This run uses the IHP SG13G2 PDK with a modified .lib file. The gates' delay, capacitance and power values were changed, so the results differ from those of the original IHP SG13G2. The other PDK files (.lef, .gds, wire RC) are unchanged.

**config.mk**
```make
export PLATFORM = ihp-sg13g2
export DESIGN_NAME = wb_write_buffer
export DESIGN_NICKNAME = d
export VERILOG_FILES = /design/src/rtl/wb_write_buffer.sv
export SDC_FILE = /design/constraint.sdc
export NUM_CORES = 1
export LEC_CHECK = 0
export ABC_AREA = 1
export ABC_CLOCK_PERIOD_IN_PS = 1300
export BUFFER_PORTS_ARGS = -buffer_cell sg13g2_buf_2
export CAP_MARGIN = 20
export CORE_ASPECT_RATIO = 0.75
export CORE_MARGIN = 25
export CORE_UTILIZATION = 51
export CTS_CLUSTER_SIZE = 6
export DETAILED_ROUTE_END_ITERATION = 6
export LIB_FILES = /design/modified/sg13g2_stdcell_typ_1p20V_25C.lib
export MAX_ROUTING_LAYER = Metal4
export PLACE_DENSITY = 0.78
export REMOVE_ABC_BUFFERS = 1
export SLEW_MARGIN = 20
export SYNTH_ARGS = -nofsm -noshare
export SYNTH_HDL_FRONTEND = slang
export SYNTH_SLANG_ARGS = --single-unit
```
**constraint.sdc**
```tcl
create_clock -name clk -period 1.3 [get_ports clk]
set_input_delay 0.065 -clock clk [delete_from_list [all_inputs] [get_ports clk]]
set_output_delay 0.065 -clock clk [all_outputs]
set_load 0.01 [all_outputs]
```
**src/rtl/wb_write_buffer.sv**
```systemverilog
// wb_write_buffer
//   Small FIFO of pending register-file writebacks. Accepted requests are
//   queued in order and drained one per cycle into a registered write port
//   whenever drain_en is high. Requests to register 0 are accepted and
//   dropped. An optional lookup (bypass) path reports the youngest pending
//   value for two read-port indices.
//
//   Optional feature macro: WB_WRITE_BUFFER_BYPASS_EN
//     defined   -> lk_hit*/lk_data* driven by the lookup logic
//     undefined -> lk_hit*/lk_data* tied to 0 (ports still present)
//
// Ports
//   clk            clock, all state updates on rising edge
//   rst_n          synchronous active-low reset
//   in_valid       writeback request present
//   in_ready       buffer can accept a request this cycle
//   in_reg/in_data destination register index / value
//   drain_en       register-file write port available this cycle
//   out_regwrite   register-file write enable
//   out_writereg   register-file write index
//   out_writedata  register-file write data
//   lk_reg1/2      lookup indices
//   lk_hit1/2      pending write exists for the lookup index
//   lk_data1/2     youngest pending value for the lookup index (0 on miss)
//   count          number of queued entries
module wb_write_buffer #(
   parameter int DEPTH = 4
) (
   input  logic                     clk,
   input  logic                     rst_n,
   input  logic                     in_valid,
   output logic                     in_ready,
   input  logic [2:0]               in_reg,
   input  logic [15:0]              in_data,
   input  logic                     drain_en,
   output logic                     out_regwrite,
   output logic [2:0]               out_writereg,
   output logic [15:0]              out_writedata,
   input  logic [2:0]               lk_reg1,
   input  logic [2:0]               lk_reg2,
   output logic                     lk_hit1,
   output logic                     lk_hit2,
   output logic [15:0]              lk_data1,
   output logic [15:0]              lk_data2,
   output logic [$clog2(DEPTH):0]   count
);

   localparam int AW = $clog2(DEPTH);
   localparam int CW = AW + 1;
   localparam logic [CW-1:0] FULL = CW'(DEPTH);

   logic [2:0]    mem_reg  [DEPTH];
   logic [15:0]   mem_data [DEPTH];
   logic [AW-1:0] head;
   logic [AW-1:0] tail;
   logic          accept;
   logic          push;
   logic          pop;

   assign in_ready = rst_n && (count < FULL);
   assign accept   = in_valid && in_ready;
   // Register 0 writes complete the handshake but never occupy a slot.
   assign push     = accept && (in_reg != 3'd0);
   assign pop      = drain_en && (count != '0);

   always_ff @(posedge clk) begin
      if (push) begin
         mem_reg[tail]  <= in_reg;
         mem_data[tail] <= in_data;
      end
   end

   always_ff @(posedge clk) begin
      if (!rst_n) begin
         head          <= '0;
         tail          <= '0;
         count         <= '0;
         out_regwrite  <= 1'b0;
         out_writereg  <= '0;
         out_writedata <= '0;
      end else begin
         if (push) begin
            tail <= tail + 1'b1;
         end
         if (pop) begin
            out_regwrite  <= 1'b1;
            out_writereg  <= mem_reg[head];
            out_writedata <= mem_data[head];
            head          <= head + 1'b1;
         end else begin
            out_regwrite  <= 1'b0;
         end
         case ({push, pop})
            2'b10:   count <= count + 1'b1;
            2'b01:   count <= count - 1'b1;
            default: count <= count;
         endcase
      end
   end

`ifdef WB_WRITE_BUFFER_BYPASS_EN
   logic [AW-1:0] idx;

   // Output register is the oldest candidate; queued entries are scanned
   // oldest to youngest so the last match wins.
   always_comb begin
      idx      = '0;
      lk_hit1  = 1'b0;
      lk_data1 = '0;
      lk_hit2  = 1'b0;
      lk_data2 = '0;
      if (out_regwrite && (lk_reg1 != 3'd0) && (out_writereg == lk_reg1)) begin
         lk_hit1  = 1'b1;
         lk_data1 = out_writedata;
      end
      if (out_regwrite && (lk_reg2 != 3'd0) && (out_writereg == lk_reg2)) begin
         lk_hit2  = 1'b1;
         lk_data2 = out_writedata;
      end
      for (int unsigned i = 0; i < DEPTH; i++) begin
         idx = head + i[AW-1:0];
         if ((CW'(i) < count) && (lk_reg1 != 3'd0) && (mem_reg[idx] == lk_reg1)) begin
            lk_hit1  = 1'b1;
            lk_data1 = mem_data[idx];
         end
         if ((CW'(i) < count) && (lk_reg2 != 3'd0) && (mem_reg[idx] == lk_reg2)) begin
            lk_hit2  = 1'b1;
            lk_data2 = mem_data[idx];
         end
      end
   end
`else
   logic unused_lk;
   assign unused_lk = ^{lk_reg1, lk_reg2};
   assign lk_hit1   = 1'b0;
   assign lk_hit2   = 1'b0;
   assign lk_data1  = '0;
   assign lk_data2  = '0;
`endif

endmodule
```
**ihp-sg13g2_excerpts/config.mk**
```make
# Excerpt of ihp-sg13g2/config.mk
# The design's config.mk overrides what is set with ?=.
export DONT_USE_CELLS += \
sg13g2_lgcp_1 \
sg13g2_sighold \
sg13g2_slgcp_1 \
sg13g2_dfrbp_2
export IO_PLACER_V ?= Metal2
export IO_PLACER_H ?= Metal3
export CORE_MARGIN ?= 17.5
export PLACE_DENSITY ?= 0.65
export MIN_ROUTING_LAYER    ?= Metal2
export MAX_ROUTING_LAYER    ?= Metal5
```
**ihp-sg13g2_excerpts/tech.lef**
```lef
# Excerpt of ihp-sg13g2/lef/sg13g2_tech.lef
LAYER Metal2
  TYPE ROUTING ;
  DIRECTION VERTICAL ;
  PITCH 0.48 ;
  WIDTH 0.20 ;
END Metal2
LAYER Metal3
  TYPE ROUTING ;
  DIRECTION HORIZONTAL ;
  PITCH 0.42 ;
  WIDTH 0.20 ;
END Metal3
LAYER Metal4
  TYPE ROUTING ;
  DIRECTION VERTICAL ;
  PITCH 0.48 ;
  WIDTH 0.20 ;
END Metal4
LAYER Metal5
  TYPE ROUTING ;
  DIRECTION HORIZONTAL ;
  PITCH 0.42 ;
  WIDTH 0.20 ;
END Metal5
# Excerpt of ihp-sg13g2/lef/sg13g2_stdcell.lef
SITE CoreSite
  CLASS CORE ;
  SIZE 0.48 BY 3.78 ;
END CoreSite
```
**ihp-sg13g2_excerpts/setRC.tcl**
```tcl
# Excerpt of ihp-sg13g2/setRC.tcl
# kohm/um and pF/um, for estimates until the routed wires are extracted.
set_layer_rc -layer Metal2 -resistance 2.53519E-03 -capacitance 1.69121E-04
set_layer_rc -layer Metal3 -resistance 1.54329E-03 -capacitance 1.82832E-04
set_layer_rc -layer Metal4 -resistance 6.31424E-04 -capacitance 1.66454E-04
set_layer_rc -layer Metal5 -resistance 6.84051E-04 -capacitance 8.57431E-05
set_wire_rc -signal -resistance 2.07259E-03 -capacitance 1.73072E-04
set_wire_rc -clock -resistance 2.48603E-03 -capacitance 1.44812E-04
```
**ihp-sg13g2_excerpts/modified/cells.lib**
```liberty
/* Modified .lib (not the original IHP SG13G2 values) */
/* An excerpt, not the whole library; the values are the modified ones that the flow read. Cells:
   for some kinds of gate, the type with the most total area after synthesis of the first run. Some
   cells of the worst setup path after synthesis of the first run are included. Delay tables are
   given for some arcs of that path, cut to the rows and columns near its slews and loads. Of an
   arc's conditions, only those that set its delay on the path are kept. Further tables are
   examples, with their first few index points only. Everything else is left out. */
/* /design/modified/sg13g2_stdcell_typ_1p20V_25C.lib (modified) */
library (sg13g2_stdcell_typ_1p20V_25C) {
  delay_model : table_lookup;
  capacitive_load_unit (1,pf);
  leakage_power_unit : "1pW";
  time_unit : "1ns";
  voltage_unit : "1V";
  input_threshold_pct_fall : 50;
  input_threshold_pct_rise : 50;
  nom_voltage : 1.2;
  output_threshold_pct_fall : 50;
  output_threshold_pct_rise : 50;
  slew_lower_threshold_pct_fall : 20;
  slew_lower_threshold_pct_rise : 20;
  slew_upper_threshold_pct_fall : 80;
  slew_upper_threshold_pct_rise : 80;
  power_lut_template (POWER_7x7ds1) {
    variable_1 : input_transition_time;
    variable_2 : total_output_net_capacitance;
  }
  lu_table_template (TIMING_DELAY_7x7ds1) {
    variable_1 : input_net_transition;
    variable_2 : total_output_net_capacitance;
  }
  power_lut_template (passive_POWER_7x1ds1) {
    variable_1 : input_transition_time;
  }
  cell (sg13g2_a21oi_1) {
    area : 9.072;
    cell_leakage_power : 51.5147;
    pin (Y) {
      direction : "output";
      function : "!((A1*A2)+B1)";
      timing () {
        related_pin : "A1";
        timing_sense : negative_unate;
        timing_type : combinational;
        cell_rise (TIMING_DELAY_7x7ds1) {
          index_1 ("0.0186, 0.0966");
          index_2 ("0.001, 0.0234");
          values ( \
            "0.0844384, 0.321665", \
            "0.130766, 0.380092" \
          );
        }
      }
      internal_power () {
        related_pin : "B1";
        rise_power (POWER_7x7ds1) {
          index_1 ("0.0186, 0.0966, 0.174");
          index_2 ("0.001, 0.0234, 0.039");
          values ( \
            "0.00112444, 0.00134879, 0.00132809", \
            "0.00109463, 0.00122401, 0.00124809", \
            "0.00117185, 0.00118562, 0.00121546" \
          );
        }
      }
    }
    pin (A1) {
      direction : "input";
      capacitance : 0.00331531;
    }
    pin (A2) {
      direction : "input";
      capacitance : 0.00335444;
    }
    pin (B1) {
      direction : "input";
      capacitance : 0.00316612;
    }
  }
  cell (sg13g2_buf_1) {
    area : 7.2576;
    cell_leakage_power : 50.7458;
    pin (X) {
      direction : "output";
      function : "A";
    }
    pin (A) {
      direction : "input";
      capacitance : 0.00255763;
    }
  }
  cell (sg13g2_buf_8) {
    area : 23.5872;
    pin (X) {
      direction : "output";
      function : "A";
      timing () {
        related_pin : "A";
        timing_sense : positive_unate;
        timing_type : combinational;
        cell_rise (TIMING_DELAY_7x7ds1) {
          index_1 ("0.0186, 0.0966, 0.174");
          index_2 ("0.001, 0.1872, 0.312");
          values ( \
            "0.06034, 0.139008, 0.186384", \
            "0.101173, 0.181111, 0.228326", \
            "0.127738, 0.209796, 0.25691" \
          );
        }
      }
    }
    pin (A) {
      direction : "input";
      capacitance : 0.00967933;
    }
  }
  cell (sg13g2_dfrbpq_1) {
    area : 48.9888;
    cell_leakage_power : 219.522;
    pin (Q) {
      direction : "output";
      function : "IQ";
      timing () {
        related_pin : "CLK";
        timing_sense : non_unate;
        timing_type : rising_edge;
        cell_fall (TIMING_DELAY_7x7ds1) {
          index_1 ("0.0186, 0.0966");
          index_2 ("0.0234, 0.039");
          values ( \
            "0.278127, 0.324162", \
            "0.328314, 0.374532" \
          );
        }
      }
    }
    pin (CLK) {
      direction : "input";
      capacitance : 0.00235423;
      internal_power () {
        rise_power (passive_POWER_7x1ds1) {
          index_1 ("0.0186, 0.0966");
          values ( \
            "0.00563387, 0.00543685" \
          );
        }
      }
    }
    pin (D) {
      direction : "input";
      capacitance : 0.00120668;
    }
    pin (RESET_B) {
      direction : "input";
      capacitance : 0.00432366;
    }
    ff (IQ,IQN) {
      clear : "RESET_B'";
      clocked_on : "CLK";
      next_state : "D";
    }
  }
  cell (sg13g2_inv_1) {
    area : 5.4432;
    cell_leakage_power : 42.2121;
    pin (Y) {
      direction : "output";
      function : "!(A)";
      timing () {
        related_pin : "A";
        timing_sense : negative_unate;
        timing_type : combinational;
        cell_rise (TIMING_DELAY_7x7ds1) {
          index_1 ("0.0186, 0.0966, 0.174");
          index_2 ("0.001, 0.0234, 0.039");
          values ( \
            "0.0316696, 0.130741, 0.197331", \
            "0.0613434, 0.196164, 0.265407", \
            "0.0761673, 0.247986, 0.325305" \
          );
        }
      }
    }
    pin (A) {
      direction : "input";
      capacitance : 0.00278143;
    }
  }
  cell (sg13g2_nand2_1) {
    area : 7.2576;
    cell_leakage_power : 60.1217;
    pin (Y) {
      direction : "output";
      function : "!(A*B)";
    }
    pin (A) {
      direction : "input";
      capacitance : 0.00357855;
    }
    pin (B) {
      direction : "input";
      capacitance : 0.00369287;
    }
  }
  cell (sg13g2_nand2_2) {
    area : 10.8864;
    pin (Y) {
      direction : "output";
      function : "!(A*B)";
      timing () {
        related_pin : "A";
        timing_sense : negative_unate;
        timing_type : combinational;
        cell_fall (TIMING_DELAY_7x7ds1) {
          index_1 ("0.0186, 0.0966, 0.174");
          index_2 ("0.001, 0.0468");
          values ( \
            "0.0413609, 0.191446", \
            "0.0725097, 0.253129", \
            "0.0900845, 0.306706" \
          );
        }
      }
    }
    pin (A) {
      direction : "input";
      capacitance : 0.00693361;
    }
    pin (B) {
      direction : "input";
      capacitance : 0.00708428;
    }
  }
  cell (sg13g2_nor2_1) {
    area : 7.2576;
    cell_leakage_power : 43.9495;
    pin (Y) {
      direction : "output";
      function : "!(A+B)";
    }
    pin (A) {
      direction : "input";
      capacitance : 0.003588;
    }
    pin (B) {
      direction : "input";
      capacitance : 0.00344449;
    }
  }
  cell (sg13g2_nor2_2) {
    area : 10.8864;
    pin (Y) {
      direction : "output";
      function : "!(A+B)";
      timing () {
        related_pin : "A";
        timing_sense : negative_unate;
        timing_type : combinational;
        cell_rise (TIMING_DELAY_7x7ds1) {
          index_1 ("0.0966, 0.174, 0.3294");
          index_2 ("0.001, 0.0234");
          values ( \
            "0.0740192, 0.16154", \
            "0.0880167, 0.189661", \
            "0.104597, 0.23421" \
          );
        }
      }
    }
    pin (A) {
      direction : "input";
      capacitance : 0.00684792;
    }
    pin (B) {
      direction : "input";
      capacitance : 0.0066131;
    }
  }
  cell (sg13g2_o21ai_1) {
    area : 9.072;
    cell_leakage_power : 106.378;
    pin (Y) {
      direction : "output";
      function : "!((A1+A2)*B1)";
      timing () {
        related_pin : "B1";
        timing_sense : negative_unate;
        timing_type : combinational;
        when : "(!A1 * A2)";
        cell_rise (TIMING_DELAY_7x7ds1) {
          index_1 ("0.0186, 0.0966, 0.174");
          index_2 ("0.001, 0.0234, 0.039");
          values ( \
            "0.0330262, 0.130867, 0.19675", \
            "0.0629899, 0.185543, 0.252858", \
            "0.0787655, 0.231147, 0.303976" \
          );
        }
      }
      internal_power () {
        related_pin : "B1";
        rise_power (POWER_7x7ds1) {
          index_1 ("0.0186, 0.0966");
          index_2 ("0.001, 0.0234");
          values ( \
            "0.000932116, 0.00121478", \
            "0.000847703, 0.00108487" \
          );
        }
      }
    }
    pin (A1) {
      direction : "input";
      capacitance : 0.00310183;
    }
    pin (A2) {
      direction : "input";
      capacitance : 0.00307335;
    }
    pin (B1) {
      direction : "input";
      capacitance : 0.00295286;
    }
  }
  cell (sg13g2_tiehi) {
    area : 7.2576;
    cell_leakage_power : 34.8397;
    pin (L_HI) {
      direction : "output";
      function : "1";
    }
  }
}
```
The following results are with the modified .lib, not the original.
# Use of the excerpt's cells after synthesis of the first run
# synth_cell_usage
cell	n	area_um2
dfrbpq_1	103	5045.8
o21ai_1	116	1052.4
a21oi_1	59	535.2
inv_1	84	457.2
nand2_1	62	450.0
buf_1	55	399.2
nor2_1	52	377.4
buf_8	7	165.1
nor2_2	4	43.5
nand2_2	2	21.8
tiehi	1	7.3
types not in the excerpt (8)	49	480.8
total	594	9035.7

# Slew, load and delay along the worst setup path after synthesis of the first run
# OpenSTA, ideal clock, no wires.
# synth_path_start
path_kind	reg-to-reg
launch_clk_at_ns	0.0000
# synth_path_arcs
cell	pins	edges	input_transition_ns	load_pF	arc_delay_ns
dfrbpq_1	CLK -> Q	rise -> fall	0.0000	0.0305	0.2870
nor2_2	A -> Y	fall -> rise	0.1326	0.0170	0.1479
nand2_2	A -> Y	rise -> fall	0.1144	0.0064	0.0990
nor2_2	B -> Y	fall -> rise	0.0720	0.0210	0.1347
nand2_2	A -> Y	rise -> fall	0.1283	0.0156	0.1420
nor2_2	B -> Y	fall -> rise	0.1117	0.0142	0.1225
buf_8	A -> X	rise -> rise	0.1055	0.0487	0.1248
buf_8	A -> X	rise -> rise	0.0442	0.0328	0.0872
nand2_1	A -> Y	rise -> fall	0.0333	0.0029	0.0634
o21ai_1	B1 -> Y	fall -> rise	0.0475	0.0012	0.0451
# synth_capture
t_arrival_ns	1.2537
t_required_ns	1.1268
setup_slack_ns	-0.1268

The following results are with the modified .lib, not the original.
==> flow_summary.rst, run 1 <==
.. list-table::
   :header-rows: 1

   * - Metric
     - Value
   * - CTS H-tree depth
     - 4
   * - Number of rows created at floorplan
     - 30
   * - Synthesized cell area
     - ~9000 um2
   * - Fmax
     - 664.1 MHz
   * - Fraction of layout instances using a drive strength above 1
     - between 20% and 30%
   * - Vias/cell
     - 5.285
   * - Switching component of the power
     - about 2.7 mW
   * - Transition time of the tightest slew-check pin
     - around 0.23 ns
   * - Time the worst path needs with I/O delays and setup
     - approximately 1.5 ns
   * - Most common cell after layout, fill and taps aside
     - sg13g2_o21ai_1
   * - Critical path class
     - reg2reg
   * - Maximum buffer depth of the clock tree
     - 2
   * - Die Span X
     - approximately 200 um
   * - Clk sinks
     - just over 100
   * - Instance count after placement with tap cells included
     - 786
   * - Minimum setup slack in the final design
     - -0.2059 ns
   * - Full die area
     - ~34000 um2
   * - Clk Tree Root Cell
     - sg13g2_buf_8
   * - Layout net count
     - between 800 and 900
   * - Arrival time worst endpoint
     - 1.66 ns
   * - Number of global-route vias before repair
     - approximately 4500
   * - Min-Delay Path Class
     - in2reg
   * - Total routing usage reported by global routing
     - 10.84%
   * - Die span in y
     - 165.3 um
   * - Fin. max-slew vios
     - 0
   * - Total of warnings raised by yosys
     - 1
   * - Sort of element at the start of the critical path
     - flip-flop
   * - Worst endpoint required time
     - around 1.5 ns
   * - Outcome
     - complete, but fails checks
   * - Diodes inserted
     - 0
   * - Max-capacitance violation count
     - 0
   * - Seq pwr share
     - 41.6%
   * - DP HPWL
     - ~14000 um
   * - Final standard cell area without fillers
     - around 13000 um2
   * - Largest net degree at the start of global routing
     - 17
   * - Wirelength, routed
     - about 20000 um
   * - Final Cycle Share
     - 115.8%
   * - Number of buffers created by CTS
     - 17
   * - Worst-case headroom to the max-slew limit
     - just over 90%
   * - Post-synthesis to final-layout area growth
     - 42.67%
   * - Number of flip-flops in the largest register
     - between 60 and 70
   * - Largest voltage drop on the vdd net
     - approximately 0.011 V
   * - Number of nets with antenna violations after routing
     - 0
   * - Flops & latches, synth
     - between 100 and 150
   * - Combinational share of power
     - between 20% and 30%
   * - Average cell area after synthesis
     - between 15 and 20 um2
   * - Starting DRC count in detailed routing
     - between 300 and 400
   * - Clock Skews
     - 0.004477 ns
   * - Last weighted congestion value of the routability-driven placer
     - between 0.6 and 0.7
   * - Leakage Power
     - approximately 220 nW
   * - Total DRC errors in the routed layout
     - 0
   * - Power per unit of standard cell area
     - 583.4 nW/um2
   * - Initial antenna violation count
     - 0
   * - Clock network fraction of design power
     - ~28%
   * - Final standard cell count with taps included and fillers excluded
     - about 850
   * - Pins over their fanout limit
     - 1
   * - Highest-count cells in the layout ignoring fill and taps
     - 116 x sg13g2_o21ai_1, 103 x sg13g2_tiehi, 100 x sg13g2_dfrbpq_1
   * - Initial Utilization
     - 52.04%
   * - Worst hold slack after final layout
     - ~0.12 ns
   * - Number of placed I/O pins
     - 87
   * - TritonCTS clock tree
     - built
   * - Number of port buffers
     - 46
   * - Grt total ovfl
     - 0
   * - Sw Ratio
     - between 30% and 40%
   * - Gate count after technology mapping
     - slightly below 600
   * - Biggest fanout along the worst timing path
     - 8
   * - WL/cell
     - 23.63 um
   * - Final setup violation count
     - approximately 80
   * - Element type at the critical path end
     - flip-flop
   * - Wire length of the first global-routing pass
     - around 30000 um
   * - Fin. Hold Viols
     - 0
   * - Detailed-router iteration count before antenna repair
     - 4
   * - Number of well taps
     - 0
   * - Int Pwr
     - between 4 and 5 mW
   * - Count of cell types in the netlist
     - 19
   * - Total number of vias
     - between 4000 and 5000
   * - Sequential area share after synthesis
     - between 50 and 60%
   * - Instance area at placement
     - 10810 um2
   * - Core outline area
     - roughly 17000 um2
   * - RSZ-0062 raised after global routing
     - true
   * - Violated checks
     - max-fanout violations, negative setup slack
   * - Latest clock arrival within the worst-skew pair
     - roughly 0.35 ns
   * - Clock-pin slew reported for the worst setup and hold paths after clock tree synthesis
     - ~0.030 ns
[per-layer routing]
layer   wire (um)  track usage [%]
Metal2      11390            21.39
Metal5          0                -
Metal4       1035          0.06756
Metal3       7641            11.02
[worst max-delay path, stage by stage, from the launching register on]
cell	delay [ns]
sg13g2_dfrbpq_2	0.25
sg13g2_buf_1	0.08
sg13g2_buf_2	0.08
sg13g2_nor3_2	0.12
sg13g2_nand2_2	0.15
sg13g2_nor3_2	0.18
sg13g2_buf_8	0.19
sg13g2_buf_16	0.11
sg13g2_nand2_2	0.06
sg13g2_o21ai_1	0.08
[repair_timing]
item | 4_1_cts | 5_1_grt
gates resized for setup | 82 | 64
endpoints found under the hold margin | 48 | 3
setup endpoints to repair | 97 | 101
pin swaps | 8 | 19
setup buffers | 12 | 12
hold buffers | 15 | 1
[final timing paths]
| check | startpoint | end | cells after the start | slack, ns |
|---|---|---|---|---|
| max | count[2] | mem_data[2][5] | 9 | -0.21 |
| min | in_reg[1] | mem_reg[3][1] | 4 | 0.12 |
| max reg2reg | count[2] | mem_data[2][5] | 9 | -0.21 |
| min reg2reg | mem_data[2][2] | mem_data[2][2] | 2 | 0.42 |
[cell type report]
class | instances | area [um2]
clock buffer | 26 | 814.7
fill | 724 | 4473
inverter | 85 | 480.8
multi-input combinational | 333 | 3282
sequential | 103 | 5051
tie | 137 | 994.3
timing repair buffer | 165 | 2268
[power by group through the flow]
stage                     logic [mW]  registers [mW]  clock network [mW]
after floorplan                0.875            3.20                   0
after global placement          1.65            3.11                   0
after detailed placement        1.76            3.14                   0
after CTS                       1.96            3.12                2.19
after global routing            2.50            3.20                2.31
final                           2.24            3.13                2.15
[synthesized netlist by cell type, drive strengths merged]
cell type  instances  area share, %
tiehi              1          0.080
tielo              1          0.080
nor2              56            4.7
inv               85            5.3
o21ai            116             12
nand2b             1           0.10
nand2             64            5.2
a21oi             59            5.9
dfrbpq           103             56
nor3              31            3.2
nor2b              6           0.60
buf               71            7.4
[kinds of logic after synthesis]
family / after synthesis / synth area share (%)
AO/OA/AOI/OAI: 175 / 17.57
flip-flops: 103 / 55.84
buffers and inverters: 156 / 12.65
other: 2 / 0.1606
AND/OR/NAND/NOR: 158 / 13.78
[per-stage QoR]
| stage | setup slack [ns] | total power, mW | util (%) | TNS (ns) |
|---|---|---|---|---|
| 3_5_place_dp | -0.1333 | 4.893 | 62.27 | -5.836 |
| 6_report | -0.2059 | 7.521 | 74.24 | -8.872 |
| 2_1_floorplan | -0.8444 | 4.072 | - | -63.04 |
| 5_1_grt | -0.2944 | 8.016 | 74.24 | -16.87 |
| 4_1_cts | -0.1073 | 7.275 | 71.87 | -4.633 |
| 3_3_place_gp | -0.05946 | 4.759 | 62.27 | -0.6947 |
Power figures use the tool's default switching activity.
==> inputs of run 2 (changes only) <==
--- a/config.mk
+++ b/config.mk
@@ -22,3 +22,4 @@
 export SYNTH_ARGS = -nofsm -noshare
 export SYNTH_HDL_FRONTEND = slang
 export SYNTH_SLANG_ARGS = --single-unit
+export TNS_END_PERCENT = 1
The following results are with the modified .lib, not the original.
==> flow_summary.rst, run 2 (synthesis gave the netlist of run 1 again) <==
.. list-table::
   :header-rows: 1

   * - Metric
     - Value
   * - Outcome
     - complete, but fails checks
   * - Violated checks
     - negative hold slack, max-fanout violations, negative setup slack
   * - Number of flip-flops in the largest register
     - 64
   * - Number of nets with antenna violations after routing
     - 0
   * - Int Pwr
     - 4.667 mW
   * - Clk sinks
     - about 100
   * - Highest-count cells in the layout ignoring fill and taps
     - 116 x sg13g2_o21ai_1, 103 x sg13g2_tiehi, 102 x sg13g2_dfrbpq_1
   * - Total routing usage reported by global routing
     - about a tenth
   * - TNS Setup
     - -3.919 ns
   * - Instance count after placement with tap cells included
     - 786
   * - Clk Tree Root Cell
     - sg13g2_buf_8
   * - Seq pwr share
     - between 40% and 50%
   * - Number of well taps
     - 0
   * - Switching component of the power
     - roughly 2.5 mW
   * - Number of port buffers
     - 46
   * - Critical path class
     - reg2reg
   * - Filler cell count
     - slightly below 800
   * - Initial antenna violation count
     - 0
   * - Fin. Hold Viols
     - 2
   * - Cell family with most CP delay
     - simple AND/OR/NAND/NOR gates
   * - Fmax
     - a little over 700 MHz
   * - Diodes inserted
     - 0
   * - Bufs and invs on worst path
     - 2
   * - Transition time of the tightest slew-check pin
     - around 0.24 ns
   * - Leakage Power
     - 233.6 nW
   * - Wirelength, routed
     - around 18000 um
   * - Wire length of the first global-routing pass
     - 28560 um
   * - Post-synthesis to final-layout area growth
     - 35.08%
   * - Final standard cell count with taps included and fillers excluded
     - 831
   * - Top routing layer in use
     - Metal4
   * - Grt total ovfl
     - 0
   * - Number of placed I/O pins
     - 87
   * - Clock network fraction of design power
     - between 20% and 30%
   * - Final setup violation count
     - 61
   * - Biggest fanout along the worst timing path
     - 5
   * - Max-capacitance violation count
     - 0
   * - Layout net count
     - about 850
   * - CTS H-tree depth
     - 4
   * - Most common cell after layout, fill and taps aside
     - sg13g2_o21ai_1
   * - DP HPWL
     - roughly 14000 um
   * - Instance area at placement
     - approximately 11000 um2
   * - Fin. max-slew vios
     - 0
   * - Element type at the critical path end
     - flip-flop
   * - Latest clock arrival within the worst-skew pair
     - approximately 0.35 ns
   * - Metal3 routed wirelength
     - around 7300 um
   * - Crit-path cells
     - nor2_2 -> nand2_2 -> nor2_2 -> nand2_2 -> nor2_2 -> buf_4 -> buf_2 -> nand2_1 -> o21ai_1
   * - Largest voltage drop on the vdd net
     - around 0.0069 V
   * - RSZ-0062 raised after global routing
     - true
   * - Fraction of layout instances using a drive strength above 1
     - around 22%
   * - Total area of multi-input combinational cells
     - between 3000 and 4000 um2
   * - Time the worst path needs with I/O delays and setup
     - between 1 and 1.5 ns
   * - Final Cycle Share
     - 109.2%
   * - Number of buffers created by CTS
     - 17
   * - Maximum buffer depth of the clock tree
     - 2
   * - Register area
     - 5048 um2
   * - Minimum setup slack in the final design
     - -0.1202 ns
   * - Largest net degree at the start of global routing
     - 17
   * - Core outline area
     - 17360 um2
   * - WL/cell
     - approximately 22 um
   * - Number of rows created at floorplan
     - 30
   * - Delay of the slowest critical-path stage
     - roughly 0.26 ns
   * - Combinational share of power
     - approximately 27%
   * - Total DRC errors in the routed layout
     - 0
   * - Starting DRC count in detailed routing
     - a little over 300
   * - Clock-pin slew reported for the worst setup and hold paths after clock tree synthesis
     - 0.03 ns
   * - Number of global-route vias before repair
     - 4389
   * - Wire length on Metal4
     - roughly 760 um
   * - Die Span X
     - between 200 and 250 um
   * - Sw Ratio
     - 35.32%
   * - Last weighted congestion value of the routability-driven placer
     - 0.6168
   * - Min-Delay Path Class
     - in2reg
   * - Initial Utilization
     - 52.04%
   * - TritonCTS clock tree
     - built
   * - Detailed-router iteration count before antenna repair
     - 4
   * - Pins over their fanout limit
     - 1
   * - Die span in y
     - approximately 170 um
   * - Clock Skews
     - about 0.012 ns
   * - Power per unit of standard cell area
     - 591.1 nW/um2
   * - Worst hold slack after final layout
     - -0.003101 ns
   * - Vias/cell
     - about 5.1
   * - Arrival time worst endpoint
     - 1.60 ns
   * - Worst endpoint required time
     - 1.48 ns
   * - Final standard cell area without fillers
     - between 10000 and 15000 um2
   * - Total number of vias
     - 4237
   * - Wire length the detailed router placed on Metal2
     - ~10000 um
   * - Slowest stage cell on the critical path
     - sg13g2_dfrbpq_2
   * - Sort of element at the start of the critical path
     - flip-flop
   * - Full die area
     - between 30000 and 40000 um2
   * - Most frequent CP cell
     - sg13g2_nor2_2
   * - Worst-case headroom to the max-slew limit
     - approximately nine tenths
==> run 2: cell types whose count changed in the layout (fill, tap and decap cells not counted), moves of 5 or more <==
cell,before,now
sg13g2_nand2_2,53,34
sg13g2_nor3_1,6,19
sg13g2_buf_1,48,41
sg13g2_nand2_1,11,30
sg13g2_nor3_2,25,12
sg13g2_a21oi_1,47,52
sg13g2_a21oi_2,12,7
sg13g2_buf_8,28,20
sg13g2_buf_16,24,18
==> run 2: repair_timing <==
action	4_1_cts	5_1_grt
pin swaps	3	1
hold buffers	16	0
gates resized for setup	36	36
setup buffers	3	0
hold endpoints to repair	48	0
setup endpoints to repair	97	99
==> run 2: tightest hold or removal path: stages <==
cell and delay (ns):
sg13g2_buf_2 0.08, sg13g2_nor2_1 0.08, sg13g2_a21oi_1 0.06
==> run 2: area by class of cell <==
type                       instances  area share (%)
clock buffer                      26           6.675
inverter                          85           3.924
multi-input combinational        333           25.24
sequential                       103           41.36
tie                              137           8.146
timing repair buffer             147           14.66
==> run 2: routing by layer <==
metal   global-route usage, %  vias to the layer above
Metal4                 0.1081                        0
Metal2                  19.86                     1847
Metal3                  10.89                      116
Metal1                      -                     2274
Metal5                      -                        -
==> run 2: power by group through the flow <==
stage	clock, mW	combinational [mW]	sequential [mW]
after detailed placement	0	1.76	3.14
final	2.14	1.96	3.12
after floorplan	0	0.875	3.20
after CTS	2.19	1.83	3.12
after global placement	0	1.65	3.11
after global routing	2.31	2.22	3.19
==> run 2: final timing paths <==
kind | startpoint | endpoint | slack [ns] | depth (start not counted)
worst max-delay path | count[2] | mem_data[1][3] | -0.12 | 9
worst max register to register | count[2] | mem_data[1][3] | -0.12 | 9
worst min-delay path | in_data[0] | mem_data[0][0] | -0.003 | 3
worst min register to register | mem_data[1][7] | mem_data[1][7] | 0.41 | 2
==> run 2: per-stage QoR <==
step                power (mW)  utilization, %  worst slack, ns
floorplan                4.072               -          -0.8444
global placement         4.759           62.27         -0.05946
detailed placement       4.893           62.27          -0.1333
finish                   7.215           70.29          -0.1202
CTS                      7.140           69.34          -0.1321
global route             7.721           70.29          -0.2409
